**src/rtl/demux4_route_32.sv**
```systemverilog
// 1-to-4 ready/valid demultiplexer with an output register plus one-entry skid buffer.
// Optional per-destination 8-bit transfer counters on out_cnt when DEMUX_COUNT_EN is defined.
module demux4_route_32 #(
  parameter int DATA_W = 32
) (
  input  logic              clk,
  input  logic              rst_n,
  input  logic              in_valid,
  output logic              in_ready,
  input  logic [DATA_W-1:0] in_data,
  input  logic [1:0]        in_sel,
  output logic [3:0]        out_valid,
  input  logic [3:0]        out_ready,
  output logic [DATA_W-1:0] out_data
`ifdef DEMUX_COUNT_EN
  ,
  output logic [31:0]       out_cnt
`endif
);

  typedef enum logic [1:0] {
    EMPTY = 2'd0,
    FULL  = 2'd1,
    SKID  = 2'd2
  } state_t;

  state_t            state_q;
  logic              in_ready_q;
  logic [3:0]        out_valid_q;
  logic [DATA_W-1:0] or_data_q;
  logic [DATA_W-1:0] sb_data_q;
  logic [1:0]        sb_sel_q;

  logic in_xfer;
  logic out_xfer;

  function automatic logic [3:0] onehot(input logic [1:0] s);
    return 4'b0001 << s;
  endfunction

  // out_valid is held one-hot, so masking with out_ready ignores non-selected destinations
  assign in_xfer  = in_valid & in_ready_q;
  assign out_xfer = |(out_valid_q & out_ready);

  always_ff @(posedge clk or negedge rst_n) begin
    if (!rst_n) begin
      state_q     <= EMPTY;
      in_ready_q  <= 1'b1;
      out_valid_q <= 4'b0000;
      or_data_q   <= '0;
      sb_data_q   <= '0;
      sb_sel_q    <= 2'd0;
    end else begin
      case (state_q)
        EMPTY: begin
          if (in_xfer) begin
            or_data_q   <= in_data;
            out_valid_q <= onehot(in_sel);
            state_q     <= FULL;
          end
        end
        FULL: begin
          if (in_xfer && out_xfer) begin
            or_data_q   <= in_data;
            out_valid_q <= onehot(in_sel);
          end else if (out_xfer) begin
            out_valid_q <= 4'b0000;
            state_q     <= EMPTY;
          end else if (in_xfer) begin
            sb_data_q  <= in_data;
            sb_sel_q   <= in_sel;
            in_ready_q <= 1'b0;
            state_q    <= SKID;
          end
        end
        SKID: begin
          if (out_xfer) begin
            or_data_q   <= sb_data_q;
            out_valid_q <= onehot(sb_sel_q);
            in_ready_q  <= 1'b1;
            state_q     <= FULL;
          end
        end
        default: begin
          state_q     <= EMPTY;
          in_ready_q  <= 1'b1;
          out_valid_q <= 4'b0000;
        end
      endcase
    end
  end

  assign in_ready  = in_ready_q;
  assign out_valid = out_valid_q;
  assign out_data  = or_data_q;

`ifdef DEMUX_COUNT_EN
  logic [31:0] cnt_q;
  logic [31:0] cnt_d;

  always_comb begin
    cnt_d = cnt_q;
    for (int k = 0; k < 4; k++) begin
      if (out_valid_q[k] && out_ready[k]) begin
        cnt_d[8*k +: 8] = cnt_q[8*k +: 8] + 8'd1;
      end
    end
  end

  always_ff @(posedge clk or negedge rst_n) begin
    if (!rst_n) begin
      cnt_q <= '0;
    end else begin
      cnt_q <= cnt_d;
    end
  end

  assign out_cnt = cnt_q;
`endif

endmodule

```
**config.mk**
```make
export PLATFORM = ihp-sg13g2
export DESIGN_NAME = demux4_route_32
export DESIGN_NICKNAME = d
export VERILOG_FILES = /design/src/rtl/demux4_route_32.sv
export SDC_FILE = /design/constraint.sdc
export NUM_CORES = 1
export LEC_CHECK = 0
export ABC_AREA = 1
export BUFFER_PORTS_ARGS = -buffer_cell sg13g2_buf_2
export CELL_PAD_IN_SITES_DETAIL_PLACEMENT = 1
export CELL_PAD_IN_SITES_GLOBAL_PLACEMENT = 1
export CORE_AREA = 20 20 146 162
export DETAILED_ROUTE_END_ITERATION = 8
export DIE_AREA = 0 0 166 182
export PLACE_DENSITY = 0.74
export SLEW_MARGIN = 0
export SYNTH_ARGS = -nofsm -noshare
export SYNTH_HDL_FRONTEND = slang
export SYNTH_SLANG_ARGS = --single-unit
```
**constraint.sdc**
```tcl
create_clock -name clk -period 1.05 [get_ports clk]
set_input_delay 0.21 -clock clk [delete_from_list [all_inputs] [get_ports clk]]
set_output_delay 0.21 -clock clk [all_outputs]
set_load 0.03 [all_outputs]
```
==> out/metrics.cfg, run 1 <==
[cells_and_area]
nFillCells = 1191
nNetsFinal = 624
final_core_util_pct = 51.4
layout-drive-gt1-share_pct = 39.4
antennaDiodeCount = 0
final_cell_area_um2 = 8800
final_cells = 596
final_cell_mix = buf_2, nand2_2, dfrbpq_1, nand2_1, buf_1
final_common_cell = buf_2
syn_to_final_growth_pct = 31.4

[logic_synthesis]
synth_cell_types = 19
yosys_warnings = 1
avgSynthCellArea_um2 = 15.7
syn-instance-count = 427
ys_seq_elements = 73
seq_area_frac_synth_pct = 53.4
synth_area_um2 = 6690
syn_nets = 468

[worst_hold_path]
min_path_type = in -> reg

[pwr]
leakage_nw = 522
ir_drop_uv = 15800
p_per_area_nw_per_um2 = 655

[detailed_routing]
wl_um = 14700
antenna_left = 0
drtPass1Iterations = 4
routed-via-count = 3196
first_iter_violations = 113
drc_errors = 0
via_per_inst = 5.36
routedWlPerCell_um = 24.6

[critical_path]
end_kind = register
crit_arrival_ns = 1.29
critPathTopFamily = simple AND/OR/NAND/NOR gates
path_common_cell = nand2_2
crit_type = reg -> reg
cp_cell_sequence = inv_4 > nand2_2 > nor3_2 > nor2b_2 > buf_2 > buf_1 > nand3_1 > nand2_2
slowest_stage = dfrbpq_2
startpoint_type = register
cp_num_buf_inv = 3
cp.required_ns = 1.27
slowest_delay_ns = 0.21
worstPathMaxFanout = 5

[placement]
place_ws_ns = -0.152
gp_congestion = 0.505
dp_cells = 543
io_buffers = 77
placed_cell_area_um2 = 7930
dp.final_hpwl_um = 11500

[clock_tree]
cts_hold_buffers = 0
clk_pin_slew_ns = 0.04
cts_max_path_buffers = 2
cts_tree = built
htreeDepth = 4
ctsRootBufferMaster = buf_4
clkSinkCount = 73
insertion_delay_ns = 0.34
cts-buffers-inserted = 17

[global_route]
grt_pass1_wl_um = 22800
track_usage_pct = 6.57
grt_max_degree = 17
grt_pass1_vias = 3432
metal2_usage_pct = 18.1
antenna_found_initial = 0
grt_overflow = 0
metal4_usage_pct = 0.0149
grt.busiest_layer = Metal2
use_metal3_pct = 9.32

[floorplanning]
io-pin-count = 78
taps = 0
die_w_um = 166
die_area_um2 = 30200
rows = 36
fp.dieH_um = 182
start_util_pct = 39.1
core-area_um2 = 17100

[timing]
drv_slew = 0
final-hold-violation-count = 0
max_freq_ghz = 0.932
drv_fanout = 1
fin_crit_sh_pct = 102
worst_slew_pin_slew_ns = 0.217
rsz0062_at_grt = true
relSlewSlack_pct = 91.3
setup_viol = 15
skew_ns = 0.0102
fin_ws_ns = -0.0230
period_minus_slack_ns = 1.07

[run_status]
outcome = complete, but fails checks
violations = max-fanout violations, negative setup slack

[flow_run]
maxCapViolations = 0

worst register-to-register path: cells and delay by family (launching register included):
family        cells  stage delay (ns)
buf+inv           3             0.26
flops             1             0.21
simple gates      5             0.48
synth_stat cells:
cell type	count	area (um2)
dfrbpq_1	73	3580
nand2_2	68	740
nand2_1	50	363
nor2_1	44	319
nand3_1	41	372
inv_1	39	212
o21ai_1	35	318
a21oi_1	33	299
buf_2	16	145
nand2b_1	7	63.5
buf_4	4	58.1
buf_8	4	94.3
nor2b_1	4	36.3
buf_1	2	14.5
nor2_2	2	21.8
nor2b_2	2	25.4
inv_4	1	10.9
nand2b_2	1	14.5
nor3_1	1	9.07
worst paths after layout:
kind / slack, ns / endpoint / cells after the start / from
max: -0.02 / out_data[26] / 8 / state_q[0]
min: 0.05 / sb_data_q[4] / 3 / in_data[4]
max reg2reg: -0.02 / out_data[26] / 8 / state_q[0]
min reg2reg: 0.28 / out_data[16] / 2 / out_data[16]
max in group asynchronous: 0.58 / sb_data_q[8] / 3 / rst_n
min in group asynchronous: 0.12 / out_valid[2] / 1 / rst_n
cells by family (layout without fill, tap and decap cells):
group | after synthesis | in the layout | share of synthesized area (%)
and+or+nand+nor | 220 | 220 | 29.4
DFF | 73 | 73 | 53.4
AOI/OAI and AO/OA | 68 | 68 | 9.22
buffers and inverters | 66 | 235 | 8.00
where the power goes:
part / switching, mW / internal (mW)
Combinational: 0.0707 / 0.0517
Sequential: 0 / 3.58
Clock: 0.806 / 1.25
sequential cells by signal, summed over array words and instances, names as in the netlist:
signal,count
in_ready,1
out_data,32
out_valid,4
sb_data_q,32
sb_sel_q,2
state_q,2
layer usage:
layer | part of all wire (%) | wire length (um) | vias up
Metal5 | 0 | 0 | -
Metal1 | - | - | 1737
Metal2 | 61 | 8950 | 1448
Metal4 | 0.27 | 40 | 0
Metal3 | 39 | 5680 | 11
cell type report:
| type | instances | area (um2) | area share, % |
|---|---|---|---|
| clock inverter | 7 | 38.1 | 0.433 |
| timing repair buffer | 163 | 1870 | 21.3 |
| inverter | 40 | 230 | 2.62 |
| clock buffer | 25 | 450 | 5.12 |
| sequential | 73 | 3590 | 40.8 |
| multi-input combinational | 288 | 2620 | 29.8 |
through the flow:
step / TNS [ns] / hold WS, ns / total power, mW
global placement: -1.64 / 0.275 / 3.74
CTS: 0 / 0.0489 / 5.79
floorplan: 0 / 0.269 / 3.62
detailed placement: -4.93 / 0.277 / 3.74
finish: -0.0956 / 0.0550 / 5.76
global route: -2.94 / 0.0274 / 5.91
timing repair:
item | in CTS | in global routing
pin swaps | 4 | 12
setup buffers | 5 | 17
gates resized for setup | 15 | 30
endpoints found under the setup margin | 66 | 69
(Power assumes the default switching activity.)
==> run 2: changes to the inputs <==
- RECOVER_POWER: unset -> 50
==> run 2 against run 1 <==
Compared with the run above:
- the flow still finishes with violations (max-fanout violations, negative setup slack)
- cell count stayed put
- hold slack improved by 0.00061 ns
- sequential cell count did not move
- clock skew hardly changed
- non-clock buffer count stayed put
- cell area fell by 0.35%
- register-to-register slack hardly changed
- critical path depth unchanged
- sequential share of layout area rose by 0.14 points
- die area did not move
- combinational power fell by 5%
- first-iteration DRC count fell by 8.0%
==> out/metrics.cfg, run 2 (synthesis results as in run 1) <==
[clock_tree]
clkSinkCount = 73  ; unchanged
cts_max_path_buffers = 2  ; unchanged
cts_tree = built  ; unchanged
htreeDepth = 4  ; unchanged
insertion_delay_ns = 0.34  ; about the same
clk_pin_slew_ns = 0.04  ; about the same
ctsRootBufferMaster = buf_4  ; unchanged
cts_hold_buffers = 0  ; unchanged
cts-buffers-inserted = 17  ; unchanged

[detailed_routing]
antenna_left = 0  ; unchanged
drt-metal2-wl_um = 8930  ; was 8950 um
wl_um = 14700  ; about the same
wl_metal3_um = 5670  ; was 5680 um
first_iter_violations = 104  ; was 113
drc_errors = 0  ; unchanged
routed-via-count = 3213  ; was 3,196
routedWlPerCell_um = 24.6  ; about the same
via_per_inst = 5.39  ; was 5.36
dr_wl_metal4_um = 65  ; was 40 um
drtPass1Iterations = 4  ; unchanged

[floorplanning]
die_w_um = 166  ; unchanged
start_util_pct = 39.1  ; unchanged
core-area_um2 = 17100  ; unchanged
die_area_um2 = 30200  ; unchanged
taps = 0  ; unchanged
rows = 36  ; unchanged
fp.dieH_um = 182  ; unchanged
io-pin-count = 78  ; unchanged

[cells_and_area]
final_core_util_pct = 51.2  ; was 51.4%
nNetsFinal = 624  ; unchanged
seqCellArea_um2 = 3590  ; unchanged
antennaDiodeCount = 0  ; unchanged
nFillCells = 1194  ; was 1,191
final_common_cell = buf_2  ; unchanged
layout-drive-gt1-share_pct = 38.4  ; was 39.4%
final_cells = 596  ; unchanged
final_cell_mix = buf_2, nand2_2, dfrbpq_1, buf_1, nand2_1  ; was buf_2, nand2_2, dfrbpq_1, nand2_1, buf_1
multiInputGateArea_um2 = 2620  ; unchanged
syn_to_final_growth_pct = 31.0  ; was 31.4%

[critical_path]
slowest_stage = dfrbpq_2  ; unchanged
critPathTopFamily = simple AND/OR/NAND/NOR gates  ; unchanged
worstPathMaxFanout = 5  ; unchanged
crit_arrival_ns = 1.30  ; was 1.29 ns
end_kind = register  ; unchanged
startpoint_type = register  ; unchanged
slowest_delay_ns = 0.21  ; about the same
cp.required_ns = 1.27  ; about the same
crit_type = reg -> reg  ; unchanged
cp_num_buf_inv = 3  ; unchanged
path_common_cell = nand2_2  ; unchanged
crit_start = state_q[0]  ; unchanged
cp_cell_sequence = inv_4 > nand2_2 > nor3_2 > nor2b_2 > buf_2 > buf_1 > nand3_1 > nand2_2  ; unchanged
regToRegStartpoint = state_q[0]  ; unchanged

[timing]
setup_viol = 20  ; was 15
final-hold-violation-count = 0  ; unchanged
fin_crit_sh_pct = 102  ; about the same
skew_ns = 0.0101  ; was 0.0102 ns
drv_slew = 0  ; unchanged
worst_slew_pin_slew_ns = 0.258  ; was 0.217 ns
fin_ws_ns = -0.0247  ; was -0.0230 ns
drv_fanout = 1  ; unchanged
max_freq_ghz = 0.930  ; was 0.932 GHz
period_minus_slack_ns = 1.07  ; about the same
relSlewSlack_pct = 89.7  ; was 91.3%
rsz0062_at_grt = true  ; unchanged

[pwr]
ir_drop_uv = 15800  ; about the same
p_per_area_nw_per_um2 = 656  ; was 655 nW/um2
power_mw = 5.75  ; was 5.76 mW
switchingPower_mw = 0.874  ; was 0.877 mW
leakage_nw = 523  ; was 522 nW
p_int_mw = 4.88  ; was 4.89 mW
switching_share_pct = 15.2  ; about the same
combPwrFrac_pct = 2.0  ; was 2.1%
p_clk_share_pct = 35.8  ; about the same
seqPwrFrac_pct = 62.2  ; was 62.1%

[global_route]
grt_pass1_wl_um = 22800  ; unchanged
grt_max_degree = 17  ; unchanged
grt_pass1_vias = 3432  ; unchanged
track_usage_pct = 6.57  ; unchanged
grt_overflow = 0  ; unchanged
antenna_found_initial = 0  ; unchanged

[run_status]
violations = max-fanout violations, negative setup slack  ; unchanged
outcome = complete, but fails checks  ; unchanged

[placement]
place_ws_ns = -0.152  ; unchanged
dp_cells = 543  ; unchanged
io_buffers = 77  ; unchanged
dp.final_hpwl_um = 11500  ; unchanged
gp_congestion = 0.505  ; unchanged

[worst_hold_path]
min_path_type = in -> reg  ; unchanged
min-delay-start = in_data[4]  ; unchanged

[flow_run]
maxCapViolations = 0  ; unchanged

==> run 2: cell type report <==
| cell class | instances | area share, % |
|---|---|---|
| clock buffers | 25 | 5.13 |
| clock inverters | 7 | 0.435 |
| inverters | 40 | 2.63 |
| multi-input cells | 288 | 29.9 |
| flip-flops and latches | 73 | 40.9 |
| repair buffers | 163 | 21.0 |
==> run 2: what timing repair did <==
item / 4_1_cts / 5_1_grt
endpoints found under the hold margin: 0 / 0
endpoints found under the setup margin: 66 / 69
resized for setup: 15 / 30
pin swaps: 4 / 12
setup buffers: 5 / 17
==> run 2: worst reg2reg max path, delay by kind of cell (launching register included) <==
family	cells	stage delay, ns
AND/OR/NAND/NOR	5	0.48
flip-flops	1	0.21
buffers and inverters	3	0.26
==> run 2: final timing paths <==
check	depth (start not counted)	slack, ns	end
max in group asynchronous	3	0.28	sb_data_q[27]
hold / removal	3	0.06	sb_data_q[4]
hold reg to reg	2	0.28	out_data[16]
min in group asynchronous	1	0.19	out_valid[2]
setup / recovery	8	-0.02	out_data[26]
setup reg to reg	8	-0.02	out_data[26]
==> run 2: layer usage <==
layer   vias up  global-route usage (%)  share of wire, %
Metal1     1738                       -                 -
Metal2     1458                    18.1                61
Metal3       17                    9.32                39
Metal4        0                  0.0149              0.44
Metal5        -                       0                 0
==> run 2: per-stage QoR <==
step / hold slack [ns] / instance area (um2) / TNS [ns]
floorplan: 0.269 / 6700 / 0
global placement: 0.275 / 7930 / -1.64
detailed placement: 0.277 / 7930 / -4.93
CTS: 0.0489 / 8550 / 0
global route: 0.0274 / 8770 / -2.94
finish: 0.0556 / 8770 / -0.106
==> run 2: power by group through the flow <==
stage	clock network [mW]	logic (mW)	registers, mW
after floorplan	0	0.00467	3.62
final	2.06	0.116	3.58
after detailed placement	0	0.123	3.62
after global placement	0	0.120	3.62
after global routing	2.20	0.129	3.58
after CTS	2.08	0.124	3.58
==> run 3: changes to the inputs <==
--- a/config.mk
+++ b/config.mk
@@ -10,8 +10,8 @@
 export CELL_PAD_IN_SITES_DETAIL_PLACEMENT = 1
 export CELL_PAD_IN_SITES_GLOBAL_PLACEMENT = 1
-export CORE_AREA = 20 20 146 162
+export CORE_AREA = 20 20 135 150
 export DETAILED_ROUTE_END_ITERATION = 8
-export DIE_AREA = 0 0 166 182
-export PLACE_DENSITY = 0.74
+export DIE_AREA = 0 0 155 170
+export PLACE_DENSITY = 0.84
 export RECOVER_POWER = 50
 export SLEW_MARGIN = 0
==> constraint.sdc (replaced) <==
create_clock -name clk -period 1.3 [get_ports clk]
set_input_delay 0.195 -clock clk [delete_from_list [all_inputs] [get_ports clk]]
set_output_delay 0.195 -clock clk [all_outputs]
set_load 0.03 [all_outputs]
==> run 3 against run 2 <==
Compared with the run above:
- the flow finishes with violations (max-fanout violations)
- critical path type unchanged
- cell area shrank 9.3%
- non-clock buffer count is 29 lower
- critical path depth increased by 1
- worst setup slack improved by 0.16 ns
- die area is 13% lower
- register-to-register slack better by 0.16 ns
==> out/metrics.cfg, run 3 (synthesis results as in run 1) <==
[run_status]
outcome = complete, but fails checks  ; unchanged
violations = max-fanout violations  ; was max-fanout violations, negative setup slack

[clock_tree]
cts_max_path_buffers = 2  ; unchanged
clkSinkCount = 73  ; unchanged
cts_tree = built  ; unchanged
htreeDepth = 4  ; unchanged
clk_pin_slew_ns = 0.03  ; was 0.04 ns
insertion_delay_ns = 0.33  ; was 0.34 ns
ctsRootBufferMaster = buf_4  ; unchanged
cts-buffers-inserted = 17  ; unchanged

[detailed_routing]
routed-via-count = 3069  ; was 3,213
via_per_inst = 5.49  ; was 5.39
first_iter_violations = 95  ; was 104
antenna_left = 0  ; unchanged
drc_errors = 0  ; unchanged
wl_um = 13700  ; was 14,700 um
routedWlPerCell_um = 24.4  ; was 24.6 um
drtPass1Iterations = 4  ; unchanged

[cells_and_area]
final_common_cell = dfrbpq_1  ; was buf_2
antennaDiodeCount = 0  ; unchanged
final_cell_mix = dfrbpq_1, nand2_2, buf_2, buf_1, nand2_1  ; was buf_2, nand2_2, dfrbpq_1, buf_1, nand2_1
nNetsFinal = 595  ; was 624
layout-drive-gt1-share_pct = 29.0  ; was 38.4%
syn_to_final_growth_pct = 18.8  ; was 31.0%
final_core_util_pct = 55.6  ; was 51.2%

[timing]
tns_ns = 0  ; was -0.106 ns
fin_ws_ns = 0.140  ; was -0.0247 ns
rsz0062_at_grt = false  ; was true
hold_ws_ns = 0.0444  ; was 0.0556 ns
max_freq_ghz = 0.862  ; was 0.930 GHz
final-hold-violation-count = 0  ; unchanged
drv_fanout = 1  ; unchanged
relSlewSlack_pct = 90.8  ; was 89.7%
period_minus_slack_ns = 1.16  ; was 1.07 ns
drv_slew = 0  ; unchanged
fin_crit_sh_pct = 89.2  ; was 102%
skew_ns = 0.00365  ; was 0.0101 ns
setup_viol = 0  ; was 20
worst_slew_pin_slew_ns = 0.230  ; was 0.258 ns

[pwr]
combPwrFrac_pct = 2.0  ; about the same
switchingPower_mw = 0.684  ; was 0.874 mW
leakage_nw = 384  ; was 523 nW
switching_share_pct = 15.0  ; was 15.2%
p_per_area_nw_per_um2 = 573  ; was 656 nW/um2
seqPwrFrac_pct = 63.5  ; was 62.2%
power_mw = 4.56  ; was 5.75 mW
ir_drop_uv = 8140  ; was 15,800 uV
p_int_mw = 3.87  ; was 4.88 mW
p_clk_share_pct = 34.5  ; was 35.8%

[floorplanning]
io-pin-count = 78  ; unchanged
rows = 33  ; was 36
die_area_um2 = 26400  ; was 30,200 um2
start_util_pct = 46.8  ; was 39.1%
core-area_um2 = 14300  ; was 17,100 um2
die_w_um = 155  ; was 166 um
taps = 0  ; unchanged
fp.dieH_um = 170  ; was 182 um

[critical_path]
crit_type = reg -> reg  ; unchanged
cp.required_ns = 1.52  ; was 1.27 ns
crit_arrival_ns = 1.38  ; was 1.30 ns
end_kind = register  ; unchanged
worstPathMaxFanout = 8  ; was 5
startpoint_type = register  ; unchanged

[placement]
gp_congestion = 0.512  ; was 0.505
io_buffers = 77  ; unchanged
place_ws_ns = 0.0722  ; was -0.152 ns
dp.final_hpwl_um = 11000  ; was 11,500 um

[worst_hold_path]
min_path_type = in -> reg  ; unchanged

[global_route]
grt_overflow = 0  ; unchanged
grt_pass1_wl_um = 21500  ; was 22,800 um
track_usage_pct = 7.34  ; was 6.57%
grt_pass1_vias = 3254  ; was 3,432
grt_max_degree = 17  ; unchanged
antenna_found_initial = 0  ; unchanged

[flow_run]
maxCapViolations = 0  ; unchanged

-- run 3: power by group through the flow --
stage          Clock [mW]  Sequential (mW)  Combinational [mW]
3_5_place_dp            0             2.92              0.0948
2_1_floorplan           0             2.92             0.00378
4_1_cts              1.59             2.89              0.0956
5_1_grt              1.68             2.89               0.102
3_3_place_gp            0             2.92              0.0915
6_report             1.57             2.89              0.0925
-- run 3: per-layer routing --
metal,GRT usage (%),vias to the layer above,wire [um]
Metal4,0.0704,0,155
Metal2,21.6,1366,8530
Metal5,0,-,0
Metal3,9.31,29,4970
Metal1,-,1674,-
-- run 3: worst max-delay path, cell delays in order (launching register included) --
cell and delay (ns):
dfrbpq_1 0.20, inv_1 0.09, nand2_2 0.07, buf_8 0.09, buf_4 0.11, buf_1 0.16, nand2_1 0.08, o21ai_1 0.06
nand3_1 0.13, nand2_2 0.05
-- run 3: path summary, 6_finish.rpt --
check | cells after the start | endpoint | from | slack [ns]
worst max-delay path | 9 | out_data[13] | state_q[0] | 0.14
worst min-delay path | 3 | sb_data_q[22] | in_data[22] | 0.04
worst max register to register | 9 | out_data[13] | state_q[0] | 0.14
worst min register to register | 2 | out_data[24] | out_data[24] | 0.28
max in group asynchronous | 3 | out_data[25] | rst_n | 0.65
min in group asynchronous | 2 | sb_data_q[11] | rst_n | 0.34
-- run 3: what timing repair did --
item                                    CTS  global route
gates resized for setup                   0             3
setup buffers                             0             0
hold buffers                              0             0
hold endpoints to repair                  0             0
endpoints found under the setup margin    0             4
-- run 3: metrics by stage --
step,std cells,area (um2)
final,559,7950
after global routing,559,7950
after CTS,559,7990
after detailed placement,535,7560
after global placement,535,7560
after floorplan,427,6690
-- run 3: area by class of cell --
| class | count | area (um2) |
|---|---|---|
| clock buffers | 17 | 392 |
| clock inverters | 7 | 38.1 |
| fillers | 1014 | 6360 |
| inverters | 40 | 223 |
| multi-input cells | 288 | 2590 |
| flip-flops and latches | 73 | 3580 |
| repair buffers | 134 | 1140 |
